[src/rtl/q_cycle_sequencer.sv]
// Four-phase (Q1..Q4) instruction-cycle sequencer with forced-NOP startup/flush, sleep/wake and hold.
// Strobes decode combinationally from registered phase/state; hold freezes all state and zeroes every strobe.
module q_cycle_sequencer #(
   parameter int STARTUP_NOPS = 1,
   parameter int INSTR_CNT_W  = 16
) (
   input  logic                   clk,
   input  logic                   rst_n,
   input  logic                   hold,
   input  logic                   branch_taken,
   input  logic                   sleep_req,
   input  logic                   wake,
   output logic [1:0]             q_phase,
   output logic                   decode_en,
   output logic                   data_rd_en,
   output logic                   exec_en,
   output logic                   wr_en,
   output logic                   instr_rd_en,
   output logic                   incr_pc_en,
   output logic                   pc_load_en,
   output logic                   nop_force,
   output logic                   sleeping,
   output logic [INSTR_CNT_W-1:0] instr_count
);

   typedef enum logic [1:0] {
      ST_STARTUP = 2'd0,
      ST_RUN     = 2'd1,
      ST_FLUSH   = 2'd2,
      ST_SLEEP   = 2'd3
   } state_t;

   localparam logic [1:0] LP_NOPS = 2'(STARTUP_NOPS);

   state_t                 r_state;
   state_t                 w_state_nxt;
   logic [1:0]             r_phase;
   logic [1:0]             w_phase_nxt;
   logic [1:0]             r_nop_cnt;
   logic [1:0]             w_nop_nxt;
   logic [1:0]             w_nop_inc;
   logic [INSTR_CNT_W-1:0] r_instr_count;
   logic [INSTR_CNT_W-1:0] w_cnt_nxt;

   logic w_q4;
   logic w_act;
   logic w_decode;
   logic w_data_rd;
   logic w_exec;
   logic w_wr;
   logic w_instr_rd;
   logic w_incr_pc;
   logic w_pc_load;
   logic w_nop_force;
   logic w_sleeping;

   always_ff @(posedge clk) begin
      if (!rst_n) begin
         r_state       <= ST_STARTUP;
         r_phase       <= 2'd0;
         r_nop_cnt     <= 2'd0;
         r_instr_count <= '0;
      end else begin
         r_state       <= w_state_nxt;
         r_phase       <= w_phase_nxt;
         r_nop_cnt     <= w_nop_nxt;
         r_instr_count <= w_cnt_nxt;
      end
   end

   assign w_q4      = (r_phase == 2'd3);
   assign w_nop_inc = r_nop_cnt + 2'd1;

   always_comb begin
      w_state_nxt = r_state;
      w_phase_nxt = r_phase;
      w_nop_nxt   = r_nop_cnt;
      w_cnt_nxt   = r_instr_count;
      if (!hold) begin
         if (r_state == ST_SLEEP) begin
            w_phase_nxt = 2'd0;
            if (wake) begin
               w_state_nxt = ST_RUN;
            end
         end else begin
            w_phase_nxt = r_phase + 2'd1;
            if (w_q4) begin
               case (r_state)
                  ST_STARTUP: begin
                     w_nop_nxt = w_nop_inc;
                     if (w_nop_inc == LP_NOPS) begin
                        w_state_nxt = ST_RUN;
                     end
                  end
                  ST_RUN: begin
                     w_cnt_nxt = r_instr_count + 1'b1;
                     // branch redirect outranks a concurrent sleep request
                     if (branch_taken) begin
                        w_state_nxt = ST_FLUSH;
                     end else if (sleep_req) begin
                        w_state_nxt = ST_SLEEP;
                     end
                  end
                  ST_FLUSH: begin
                     w_state_nxt = sleep_req ? ST_SLEEP : ST_RUN;
                  end
                  default: begin
                     w_state_nxt = r_state;
                  end
               endcase
            end
         end
      end
   end

   assign w_act = rst_n & ~hold;

   always_comb begin
      w_decode    = 1'b0;
      w_data_rd   = 1'b0;
      w_exec      = 1'b0;
      w_wr        = 1'b0;
      w_instr_rd  = 1'b0;
      w_incr_pc   = 1'b0;
      w_pc_load   = 1'b0;
      w_nop_force = 1'b0;
      w_sleeping  = 1'b0;
      case (r_state)
         ST_RUN: begin
            w_decode   = (r_phase == 2'd0);
            w_data_rd  = (r_phase == 2'd1);
            w_exec     = (r_phase == 2'd2);
            w_wr       = w_q4;
            w_instr_rd = w_q4;
            w_incr_pc  = w_q4 & ~branch_taken;
            w_pc_load  = w_q4 & branch_taken;
         end
         ST_STARTUP, ST_FLUSH: begin
            w_nop_force = 1'b1;
            w_instr_rd  = w_q4;
            w_incr_pc   = w_q4;
         end
         default: begin
            w_sleeping = 1'b1;
         end
      endcase
   end

   assign q_phase     = r_phase;
   assign decode_en   = w_decode   & w_act;
   assign data_rd_en  = w_data_rd  & w_act;
   assign exec_en     = w_exec     & w_act;
   assign wr_en       = w_wr       & w_act;
   assign instr_rd_en = w_instr_rd & w_act;
   assign incr_pc_en  = w_incr_pc  & w_act;
   assign pc_load_en  = w_pc_load  & w_act;
   assign nop_force   = w_nop_force;
   assign sleeping    = w_sleeping;
   assign instr_count = r_instr_count;

endmodule

[config.mk]
export PLATFORM = asap7
export DESIGN_NAME = q_cycle_sequencer
export DESIGN_NICKNAME = d
export VERILOG_FILES = /design/src/rtl/q_cycle_sequencer.sv
export SDC_FILE = /design/constraint.sdc
export NUM_CORES = 1
export LEC_CHECK = 0
export ABC_AREA = 1
export BUFFER_PORTS_ARGS = -buffer_cell BUFx2_ASAP7_75t_R
export CAP_MARGIN = 25
export CORE_MARGIN = 1
export CORE_UTILIZATION = 55
export CORNER = TC
export CTS_CLUSTER_SIZE = 8
export DETAILED_ROUTE_END_ITERATION = 7
export PLACE_DENSITY = 0.77
export SYNTH_ARGS = -nofsm -noshare
export SYNTH_HDL_FRONTEND = slang
export SYNTH_SLANG_ARGS = --single-unit
[constraint.sdc]
# times in ps, capacitances in fF
create_clock -name clk -period 710 [get_ports clk]
set_input_delay 142 -clock clk [delete_from_list [all_inputs] [get_ports clk]]
set_output_delay 142 -clock clk [all_outputs]
set_load 3 [all_outputs]
==> flow_summary_export.csv, run 1 <==
group,metric,value,unit
run_status,outcome,"finished clean",
sta,finalCritPeriodShare,0.718,
setup_path,cp_max_fo,13,
synth,synthesis.area,21.6,µm²
synth,ys.flop_type,"DFFHQNx1",
grt,first_global_vias,1523,
synth,synthDistinctLibCells,24,
finish,layout-drive-gt1-share,0.277,
routing,firstDrtPassIters,2,
grt,m2_usage,0.162,
place,dp_cells,264,
clocking,htreeDepth,1,
synth,synthMostInstantiatedCell,"NOR2x1",
setup_path,cp-end-kind,"primary output",
grt,gr-max-usage-layer,"M2",
power_and_ir_drop,finalPower,61.8,µW
floorplan,start_util,0.585,
sta,rsz0062_at_grt,"false",
clocking,clk_pin_slew,39,ps
synth,yosys_register_bits,22,
place,preCtsSetupSlack,201,ps
grt,m3_usage,0.137,
clocking,clock_path_buffers,2,
synth,yosys-top-cells-area,"DFFHQNx1, NOR2x1, NAND2x1",
finish,fin_util,0.685,
setup_path,arrival,368,ps
setup_path,cp_common_cell,"BUFx2",
sta,clock_skew,4.52,ps
sta,setup_tns,0,ps
setup_path,cp_slowest_stage_delay,66,ps
finish,num-fill-cells,203,
routing,drc,0,
finish,antenna_cells,0,
finish,nets,231,
synth,avgSynthCellArea,0.113,µm²
finish,area_growth,16.9,%
routing,postRouteAntennaNets,0,
synth,synth_top_area_cell,"DFFHQNx1",
run,drv_cap,0,
floorplan,core,36.9,µm²
synth,async_reset_ff_frac,0,
sta,hold_violations,0,
power_and_ir_drop,power.density,2450,nW/µm²
sta,fin_ws,200,ps
grt,grt_max_degree,14,
setup_path,required,568,ps
synth,netlist.area_leader.share,0.297,
grt,grt_use_m4,0.0184,
synth,synthCells,191,
grt,track_usage,0.0724,
routing,wire_per_inst,1.41,µm
synth,synthTopCellsByCount,"NOR2x1, INVx1, NAND2x1",
setup_path,cp_cell_sequence,"BUFx2, INVx1, NOR2x1, AND2x2, AND3x1, BUFx2",
sta,timing.final.crit_period,510,ps
setup_path,worstSetupPathType,"input port to primary output",
place,port_buffers,32,
grt,grt_first_pass_wirelength,630,µm
power_and_ir_drop,ir_drop,1090,µV
finish,final_cells,268,
routing,drt-initial-drc-count,38,
place,place.gp.congestion,0.529,
power_and_ir_drop,leakage,0.0220,µW
clocking,insertion_delay,49,ps
floorplan,num_rows,22,
routing,wl_m3,182,µm
clocking,hold_buffers,0,
sta,worstMarginPinSlew,123,ps
routing,routed_wl,378,µm
grt,overflow,0,
routing,vias,1598,
routing,m2_length,149,µm
sta,fmax,1960,MHz
routing,route.m4.wl,23,µm
clocking,cts_tree,"built",
sta,slew_viol_final,0,
floorplan,die_area,68.3,µm²
min_path,hold_class,"flop to flop",
floorplan,die_w,8.27,µm
clocking,numCtsBuffers,3,
sta,setup_violations,0,
clocking,cts_sinks,22,
sta,relSlewSlack,0.617,
setup_path,cpMaxStageDelayCell,"INVx1",
floorplan,pin_count,33,
routing,post_drt_via_cell_ratio,5.96,
synth,synth_nets,197,
clocking,cts.repair.resized,0,
synth,yosysWarnings,1,
synth,ys_seq_area_frac,0.297,
clocking,postCtsSetupBuffers,0,
clocking,cts_root_buf,"BUFx2",
floorplan,die_h,8.27,µm
setup_path,crit_path_start_kind,"input port",
place,dp_hpwl,315,µm
## state kept, by name, summed over array words and instances (netlist names)
signal       count
instr_count     16
r_state          2
r_nop_cnt        2
q_phase          2
## power by group
part | switching [µW] | total (µW) | leakage [µW] | internal (µW)
Combinational | 3.83 | 6.06 | 0.0169 | 2.22
Clock | 11.4 | 18.4 | 0.000341 | 6.94
Sequential | 0.553 | 37.3 | 0.00483 | 36.8
Total | 15.8 | 61.8 | 0.0220 | 45.9
## through the flow
| step | area, µm² | hold WS, ps |
|---|---|---|
| floorplan | 21.6 | 55.6 |
| global placement | 24.9 | 57.3 |
| detailed placement | 24.9 | 58.5 |
| CTS | 25.3 | 57.2 |
| global route | 25.3 | 58.9 |
| finish | 25.3 | 56.6 |
## cells in the final DEF (no fill, tap or decap)
cell | synthesis | routed
AND2x2 | 7 | 7
AND2x4 | 1 | 1
AND3x1 | 10 | 10
AO21x1 | 9 | 9
AO21x2 | 1 | 1
AOI211x1 | 1 | 1
AOI21x1 | 13 | 13
BUFx2 | 2 | 35
BUFx4f | 0 | 1
DFFHQNx1 | 22 | 22
INVx1 | 28 | 28
INVx2 | 4 | 4
INVx3 | 1 | 1
NAND2x1 | 24 | 24
NAND2x2 | 3 | 3
NAND3x1 | 4 | 4
NOR2x1 | 32 | 32
NOR2x2 | 3 | 3
NOR3x1 | 1 | 1
OA211x2 | 1 | 1
OA21x2 | 5 | 5
OAI21x1 | 12 | 12
OR3x1 | 5 | 5
OR4x1 | 1 | 1
## kinds of logic after synthesis
group,after synthesis,share of synthesized area
DFF,22,0.297
AOI/OAI and AO/OA,42,0.213
buffers and inverters,36,0.0844
and+or+nand+nor,91,0.405
## worst paths after layout
check	end	slack, ps	from	cells past startpoint
setup / recovery	data_rd_en	200	rst_n	6
hold reg to reg	instr_count[9]$_SDFFE_PN0P_	57	instr_count[9]$_SDFFE_PN0P_	1
hold / removal	instr_count[9]$_SDFFE_PN0P_	57	instr_count[9]$_SDFFE_PN0P_	1
setup reg to reg	instr_count[13]$_SDFFE_PN0P_	439	r_state[0]$_SDFFE_PN0P_	7
## layer usage
metal | vias up | share of wire
M7 | - | 0
M6 | 0 | 0
M5 | 0 | 0.058
M4 | 29 | 0.061
M3 | 68 | 0.48
M2 | 833 | 0.39
M1 | 668 | -
## final cells by class
| cell class | count | area (µm²) | share of cell area |
|---|---|---|---|
| inverters | 33 | 1.53 | 0.0606 |
| well taps | 44 | 1.28 | 0.0508 |
| repair buffers | 32 | 2.33 | 0.0924 |
| flip-flops and latches | 22 | 6.42 | 0.254 |
| clock buffers | 4 | 0.335 | 0.0133 |
| multi-input cells | 133 | 13.4 | 0.529 |
## worst max-delay path: cells and delay by family
| kind | cells | cell delay (ps) |
|---|---|---|
| buffers and inverters | 3 | 129 |
| and+or+nand+nor | 3 | 94 |
No activity file was read; power rests on OpenSTA's default activity.
==> run 2: changes to the inputs <==
--- a/config.mk
+++ b/config.mk
@@ -9,11 +9,11 @@
 export BUFFER_PORTS_ARGS = -buffer_cell BUFx2_ASAP7_75t_R
 export CAP_MARGIN = 25
 export CORE_MARGIN = 1
-export CORE_UTILIZATION = 55
+export CORE_UTILIZATION = 50
 export CORNER = TC
 export CTS_CLUSTER_SIZE = 8
 export DETAILED_ROUTE_END_ITERATION = 7
-export PLACE_DENSITY = 0.77
+export PLACE_DENSITY = 0.74
 export SYNTH_ARGS = -nofsm -noshare
 export SYNTH_HDL_FRONTEND = slang
 export SYNTH_SLANG_ARGS = --single-unit
==> constraint.sdc (replaced) <==
# times in ps, capacitances in fF
create_clock -name clk -period 410 [get_ports clk]
set_input_delay 82 -clock clk [delete_from_list [all_inputs] [get_ports clk]]
set_output_delay 82 -clock clk [all_outputs]
set_load 3 [all_outputs]
==> flow_summary_export.csv, run 2 (synthesized netlist as in run 1, its figures left out) <==
group,metric,value,unit
run_status,outcome,"finished clean",
clocking,hold_buffers,0,
finish,antenna_cells,0,
place,preCtsSetupSlack,84.1,ps
place,dp_hpwl,296,µm
sta,relSlewSlack,0.773,
floorplan,die_area,73.5,µm²
finish,final_cell_mix,"BUFx2, NOR2x1, INVx1",
floorplan,num_rows,24,
power_and_ir_drop,ir_drop,1040,µV
setup_path,arrival,272,ps
setup_path,cp_max_fo,7,
sta,setup_tns,0,ps
sta,fmax,2820,MHz
grt,track_usage,0.0618,
setup_path,crit_path_start_kind,"flop",
finish,layout_commonest_cell,"BUFx2",
clocking,cts_tree,"built",
clocking,clk_pin_slew,41,ps
setup_path,cp-end-kind,"primary output",
floorplan,die_h,8.57,µm
sta,clock_skew,5.37,ps
sta,setup_violations,0,
power_and_ir_drop,power.density,4100,nW/µm²
grt,grt_max_degree,14,
grt,first_global_vias,1469,
clocking,cts_root_buf,"BUFx2",
finish,nets,232,
sta,timing.final.crit_period,354,ps
sta,slew_viol_final,0,
setup_path,path_delay_family,"flip-flops",
floorplan,pin_count,33,
setup_path,worstSetupPathType,"flop to primary output",
setup_path,cpMaxStageDelayCell,"DFFHQNx1",
power_and_ir_drop,leakage,0.0221,µW
routing,wire_per_inst,1.30,µm
routing,post_drt_via_cell_ratio,5.81,
routing,drt-initial-drc-count,31,
clocking,numCtsBuffers,3,
setup_path,cp_slowest_stage_delay,87,ps
sta,fin_ws,55.9,ps
floorplan,start_util,0.510,
grt,grt_first_pass_wirelength,603,µm
sta,rsz0062_at_grt,"false",
place,port_buffers,32,
sta,hold_violations,0,
clocking,postCtsSetupBuffers,0,
routing,firstDrtPassIters,2,
setup_path,reg2reg_slack,137,ps
sta,holdWs,55.7,ps
routing,postRouteAntennaNets,0,
run,drv_cap,0,
finish,layout-drive-gt1-share,0.280,
setup_path,required,328,ps
clocking,cts.repair.resized,0,
floorplan,die_w,8.57,µm
clocking,insertion_delay,50,ps
finish,largest_reg_flops,16,
sta,worstMarginPinSlew,72.6,ps
clocking,clock_path_buffers,2,
setup_path,cp_cell_sequence,"NOR2x1, INVx1, AND3x1, OA21x2, BUFx2",
sta,finalCritPeriodShare,0.864,
clocking,htreeDepth,1,
clocking,cts_sinks,22,
routing,routed_wl,354,µm
setup_path,critPathBufInv,2,
routing,vias,1587,
floorplan,core,42.3,µm²
place,place.gp.congestion,0.483,
finish,area_growth,17.7,%
power_and_ir_drop,finalPower,104,µW
grt,overflow,0,
routing,drc,0,
min_path,hold_class,"flop to flop",
-- run 2: changes by cell type in the layout (fill, tap and decap cells not counted) --
cell / change
BUFx3: +1
BUFx4f: -1
INVx3: +1
-- run 2: cell type report --
cell class / count / area (µm²)
repair buffers: 33 / 2.42
fillers: 240 / 16.9
clock buffers: 3 / 0.219
flip-flops and latches: 22 / 6.42
well taps: 48 / 1.40
inverters: 33 / 1.53
multi-input cells: 133 / 13.4
clock inverters: 1 / 0.0729
-- run 2: stage by stage --
step | utilization | cells | cell area [µm²]
floorplan | - | 191 | 21.6
global placement | 0.593 | 269 | 25.1
detailed placement | 0.593 | 269 | 25.1
CTS | 0.600 | 273 | 25.4
global route | 0.600 | 273 | 25.4
finish | 0.600 | 273 | 25.4
-- run 2: worst paths after layout --
| kind | endpoint | start | cells past startpoint |
|---|---|---|---|
| max | incr_pc_en | r_state[0]$_SDFFE_PN0P_ | 5 |
| min | instr_count[9]$_SDFFE_PN0P_ | instr_count[9]$_SDFFE_PN0P_ | 1 |
| max reg2reg | instr_count[13]$_SDFFE_PN0P_ | r_state[0]$_SDFFE_PN0P_ | 7 |
| min reg2reg | instr_count[9]$_SDFFE_PN0P_ | instr_count[9]$_SDFFE_PN0P_ | 1 |
-- run 2: metal layers --
layer / GRT usage / vias up / wire length [µm]
M1: - / 670 / -
M2: 0.144 / 811 / 151
M3: 0.111 / 78 / 160
M4: 0.0165 / 28 / 23
M5: 0.0316 / 0 / 18
M6: 0 / 0 / 0
M7: 0 / - / 0
-- run 2: worst register-to-register path: cells and delay by family (launching register included) --
kind	cells	stage delay [ps]
and+or+nand+nor	6	148
DFF	1	87
buffers and inverters	1	25
-- run 2: power breakdown --
part / switching [µW] / total, µW / internal (µW) / leakage (µW)
combinational: 6.58 / 10.6 / 4.01 / 0.0170
sequential: 0.934 / 64.6 / 63.7 / 0.00483
clock: 20.3 / 28.9 / 8.64 / 0.000281
==> run 3: changes to the inputs <==
--- a/config.mk
+++ b/config.mk
@@ -8,12 +8,15 @@
 export ABC_AREA = 1
 export BUFFER_PORTS_ARGS = -buffer_cell BUFx2_ASAP7_75t_R
 export CAP_MARGIN = 25
+export CELL_PAD_IN_SITES_DETAIL_PLACEMENT = 1
+export CELL_PAD_IN_SITES_GLOBAL_PLACEMENT = 1
 export CORE_MARGIN = 1
-export CORE_UTILIZATION = 50
+export CORE_UTILIZATION = 38
 export CORNER = TC
 export CTS_CLUSTER_SIZE = 8
 export DETAILED_ROUTE_END_ITERATION = 7
 export PLACE_DENSITY = 0.74
+export REMOVE_ABC_BUFFERS = 1
 export SYNTH_ARGS = -nofsm -noshare
 export SYNTH_HDL_FRONTEND = slang
 export SYNTH_SLANG_ARGS = --single-unit
==> flow_summary_export.csv, run 3 (synthesized netlist as in run 1, its figures left out) <==
group,metric,value,unit
finish,antenna_cells,0,
routing,post_drt_via_cell_ratio,5.64,
sta,clock_skew,4.25,ps
setup_path,cpMaxStageDelayCell,"DFFHQNx1",
setup_path,reg2reg_to,"instr_count[13]$_SDFFE_PN0P_",
grt,first_global_vias,1565,
power_and_ir_drop,power.density,4190,nW/µm²
sta,setup_tns,0,ps
finish,area_growth,19.1,%
grt,grt_first_pass_wirelength,687,µm
routing,postRouteAntennaNets,0,
min_path,hold_class,"flop to flop",
sta,relSlewSlack,0.777,
sta,slew_viol_final,0,
clocking,cts_sinks,22,
setup_path,critPathBufInv,2,
routing,route.m4.wl,25,µm
finish,largest_reg_flops,16,
clocking,insertion_delay,49,ps
finish,final_cell_mix,"BUFx2, NOR2x1, INVx1",
clocking,cts_root_buf,"BUFx2",
sta,worstMarginPinSlew,71.2,ps
routing,m2_length,176,µm
setup_path,reg2reg_slack,144,ps
sta,fmax,2880,MHz
floorplan,num_rows,27,
clocking,cts.repair.resized,0,
floorplan,pin_count,33,
grt,track_usage,0.0590,
setup_path,r2r.worst_path.cells,7,
clocking,cts_tree,"built",
power_and_ir_drop,finalPower,108,µW
clocking,clock_path_buffers,2,
routing,firstDrtPassIters,3,
floorplan,start_util,0.395,
routing,routed_wl,408,µm
place,port_buffers,32,
run_status,outcome,"finished clean",
sta,timing.final.crit_period,348,ps
floorplan,core,54.7,µm²
floorplan,die_area,91.0,µm²
setup_path,cp_slowest_stage_delay,87,ps
sta,setup_violations,0,
min_path,hold_path_depth,1,
routing,vias,1578,
setup_path,cp_max_fo,6,
sta,finalCritPeriodShare,0.848,
setup_path,cp-end-kind,"primary output",
setup_path,crit_path_start_kind,"flop",
routing,drc,0,
clocking,numCtsBuffers,3,
finish,layout-drive-gt1-share,0.283,
place,dp_hpwl,342,µm
setup_path,path_delay_family,"flip-flops",
place,dp_cells,276,
floorplan,die_w,9.54,µm
clocking,postCtsSetupBuffers,0,
finish,layout_commonest_cell,"BUFx2",
min_path,hold_start,"instr_count[9]$_SDFFE_PN0P_",
place,place.gp.congestion,0.496,
grt,grt_max_degree,13,
sta,hold_violations,0,
min_path,holdPathEnd,"instr_count[9]$_SDFFE_PN0P_",
setup_path,cp_cell_sequence,"INVx1, NOR2x1, AND2x2, AND3x1, BUFx2",
routing,wl_m3,188,µm
routing,wire_per_inst,1.46,µm
setup_path,required,328,ps
run,drv_cap,0,
finish,final_cells,280,
power_and_ir_drop,ir_drop,1080,µV
power_and_ir_drop,leakage,0.0222,µW
grt,overflow,0,
setup_path,worstSetupPathType,"flop to primary output",
setup_path,rr_startpoint,"r_state[0]$_SDFFE_PN0P_",
clocking,clk_pin_slew,39,ps
sta,rsz0062_at_grt,"false",
routing,drt-initial-drc-count,14,
finish,nets,233,
setup_path,arrival,266,ps
floorplan,die_h,9.54,µm
clocking,htreeDepth,1,
clocking,hold_buffers,0,
## run 3: routing by layer
metal / track usage / share of wire / up-vias
M7: 0 / 0 / -
M5: 0.0178 / 0.042 / 0
M4: 0.0216 / 0.061 / 23
M6: 0 / 0 / 0
M3: 0.115 / 0.46 / 47
M2: 0.133 / 0.43 / 836
M1: - / - / 672
## run 3: how the worst max path moves through the flow
stage | from | to | cells past startpoint
after floorplan | r_state[0]$_SDFFE_PN0P_ | incr_pc_en | 4
after global placement | rst_n | exec_en | 6
after detailed placement | rst_n | incr_pc_en | 6
after CTS | r_state[0]$_SDFFE_PN0P_ | incr_pc_en | 5
after global routing | r_state[1]$_SDFFE_PN0P_ | incr_pc_en | 5
final | r_state[1]$_SDFFE_PN0P_ | pc_load_en | 5
## run 3: layout make-up
type	count	area, µm²
multi-input combinational	133	13.4
tap	54	1.57
timing repair buffer	34	2.51
clock buffer	4	0.335
sequential	22	6.42
fill	413	29.0
inverter	33	1.53
## run 3: where the power goes
group	internal (µW)	switching, µW	total (µW)
Combinational	4.19	6.76	11.0
Clock	12.0	20.1	32.1
Sequential	63.7	0.989	64.7
Total	79.9	27.8	108
## run 3: per-stage QoR
| step | cell area, µm² | setup slack (ps) | util | hold WS [ps] |
|---|---|---|---|---|
| floorplan | 21.3 | 103 | - | 55.3 |
| global placement | 25.4 | 119 | 0.464 | 57.6 |
| detailed placement | 25.4 | 119 | 0.464 | 58.3 |
| CTS | 25.7 | 60.2 | 0.470 | 57.3 |
| global route | 25.7 | 49.3 | 0.470 | 58.3 |
| finish | 25.7 | 62.3 | 0.470 | 56.7 |
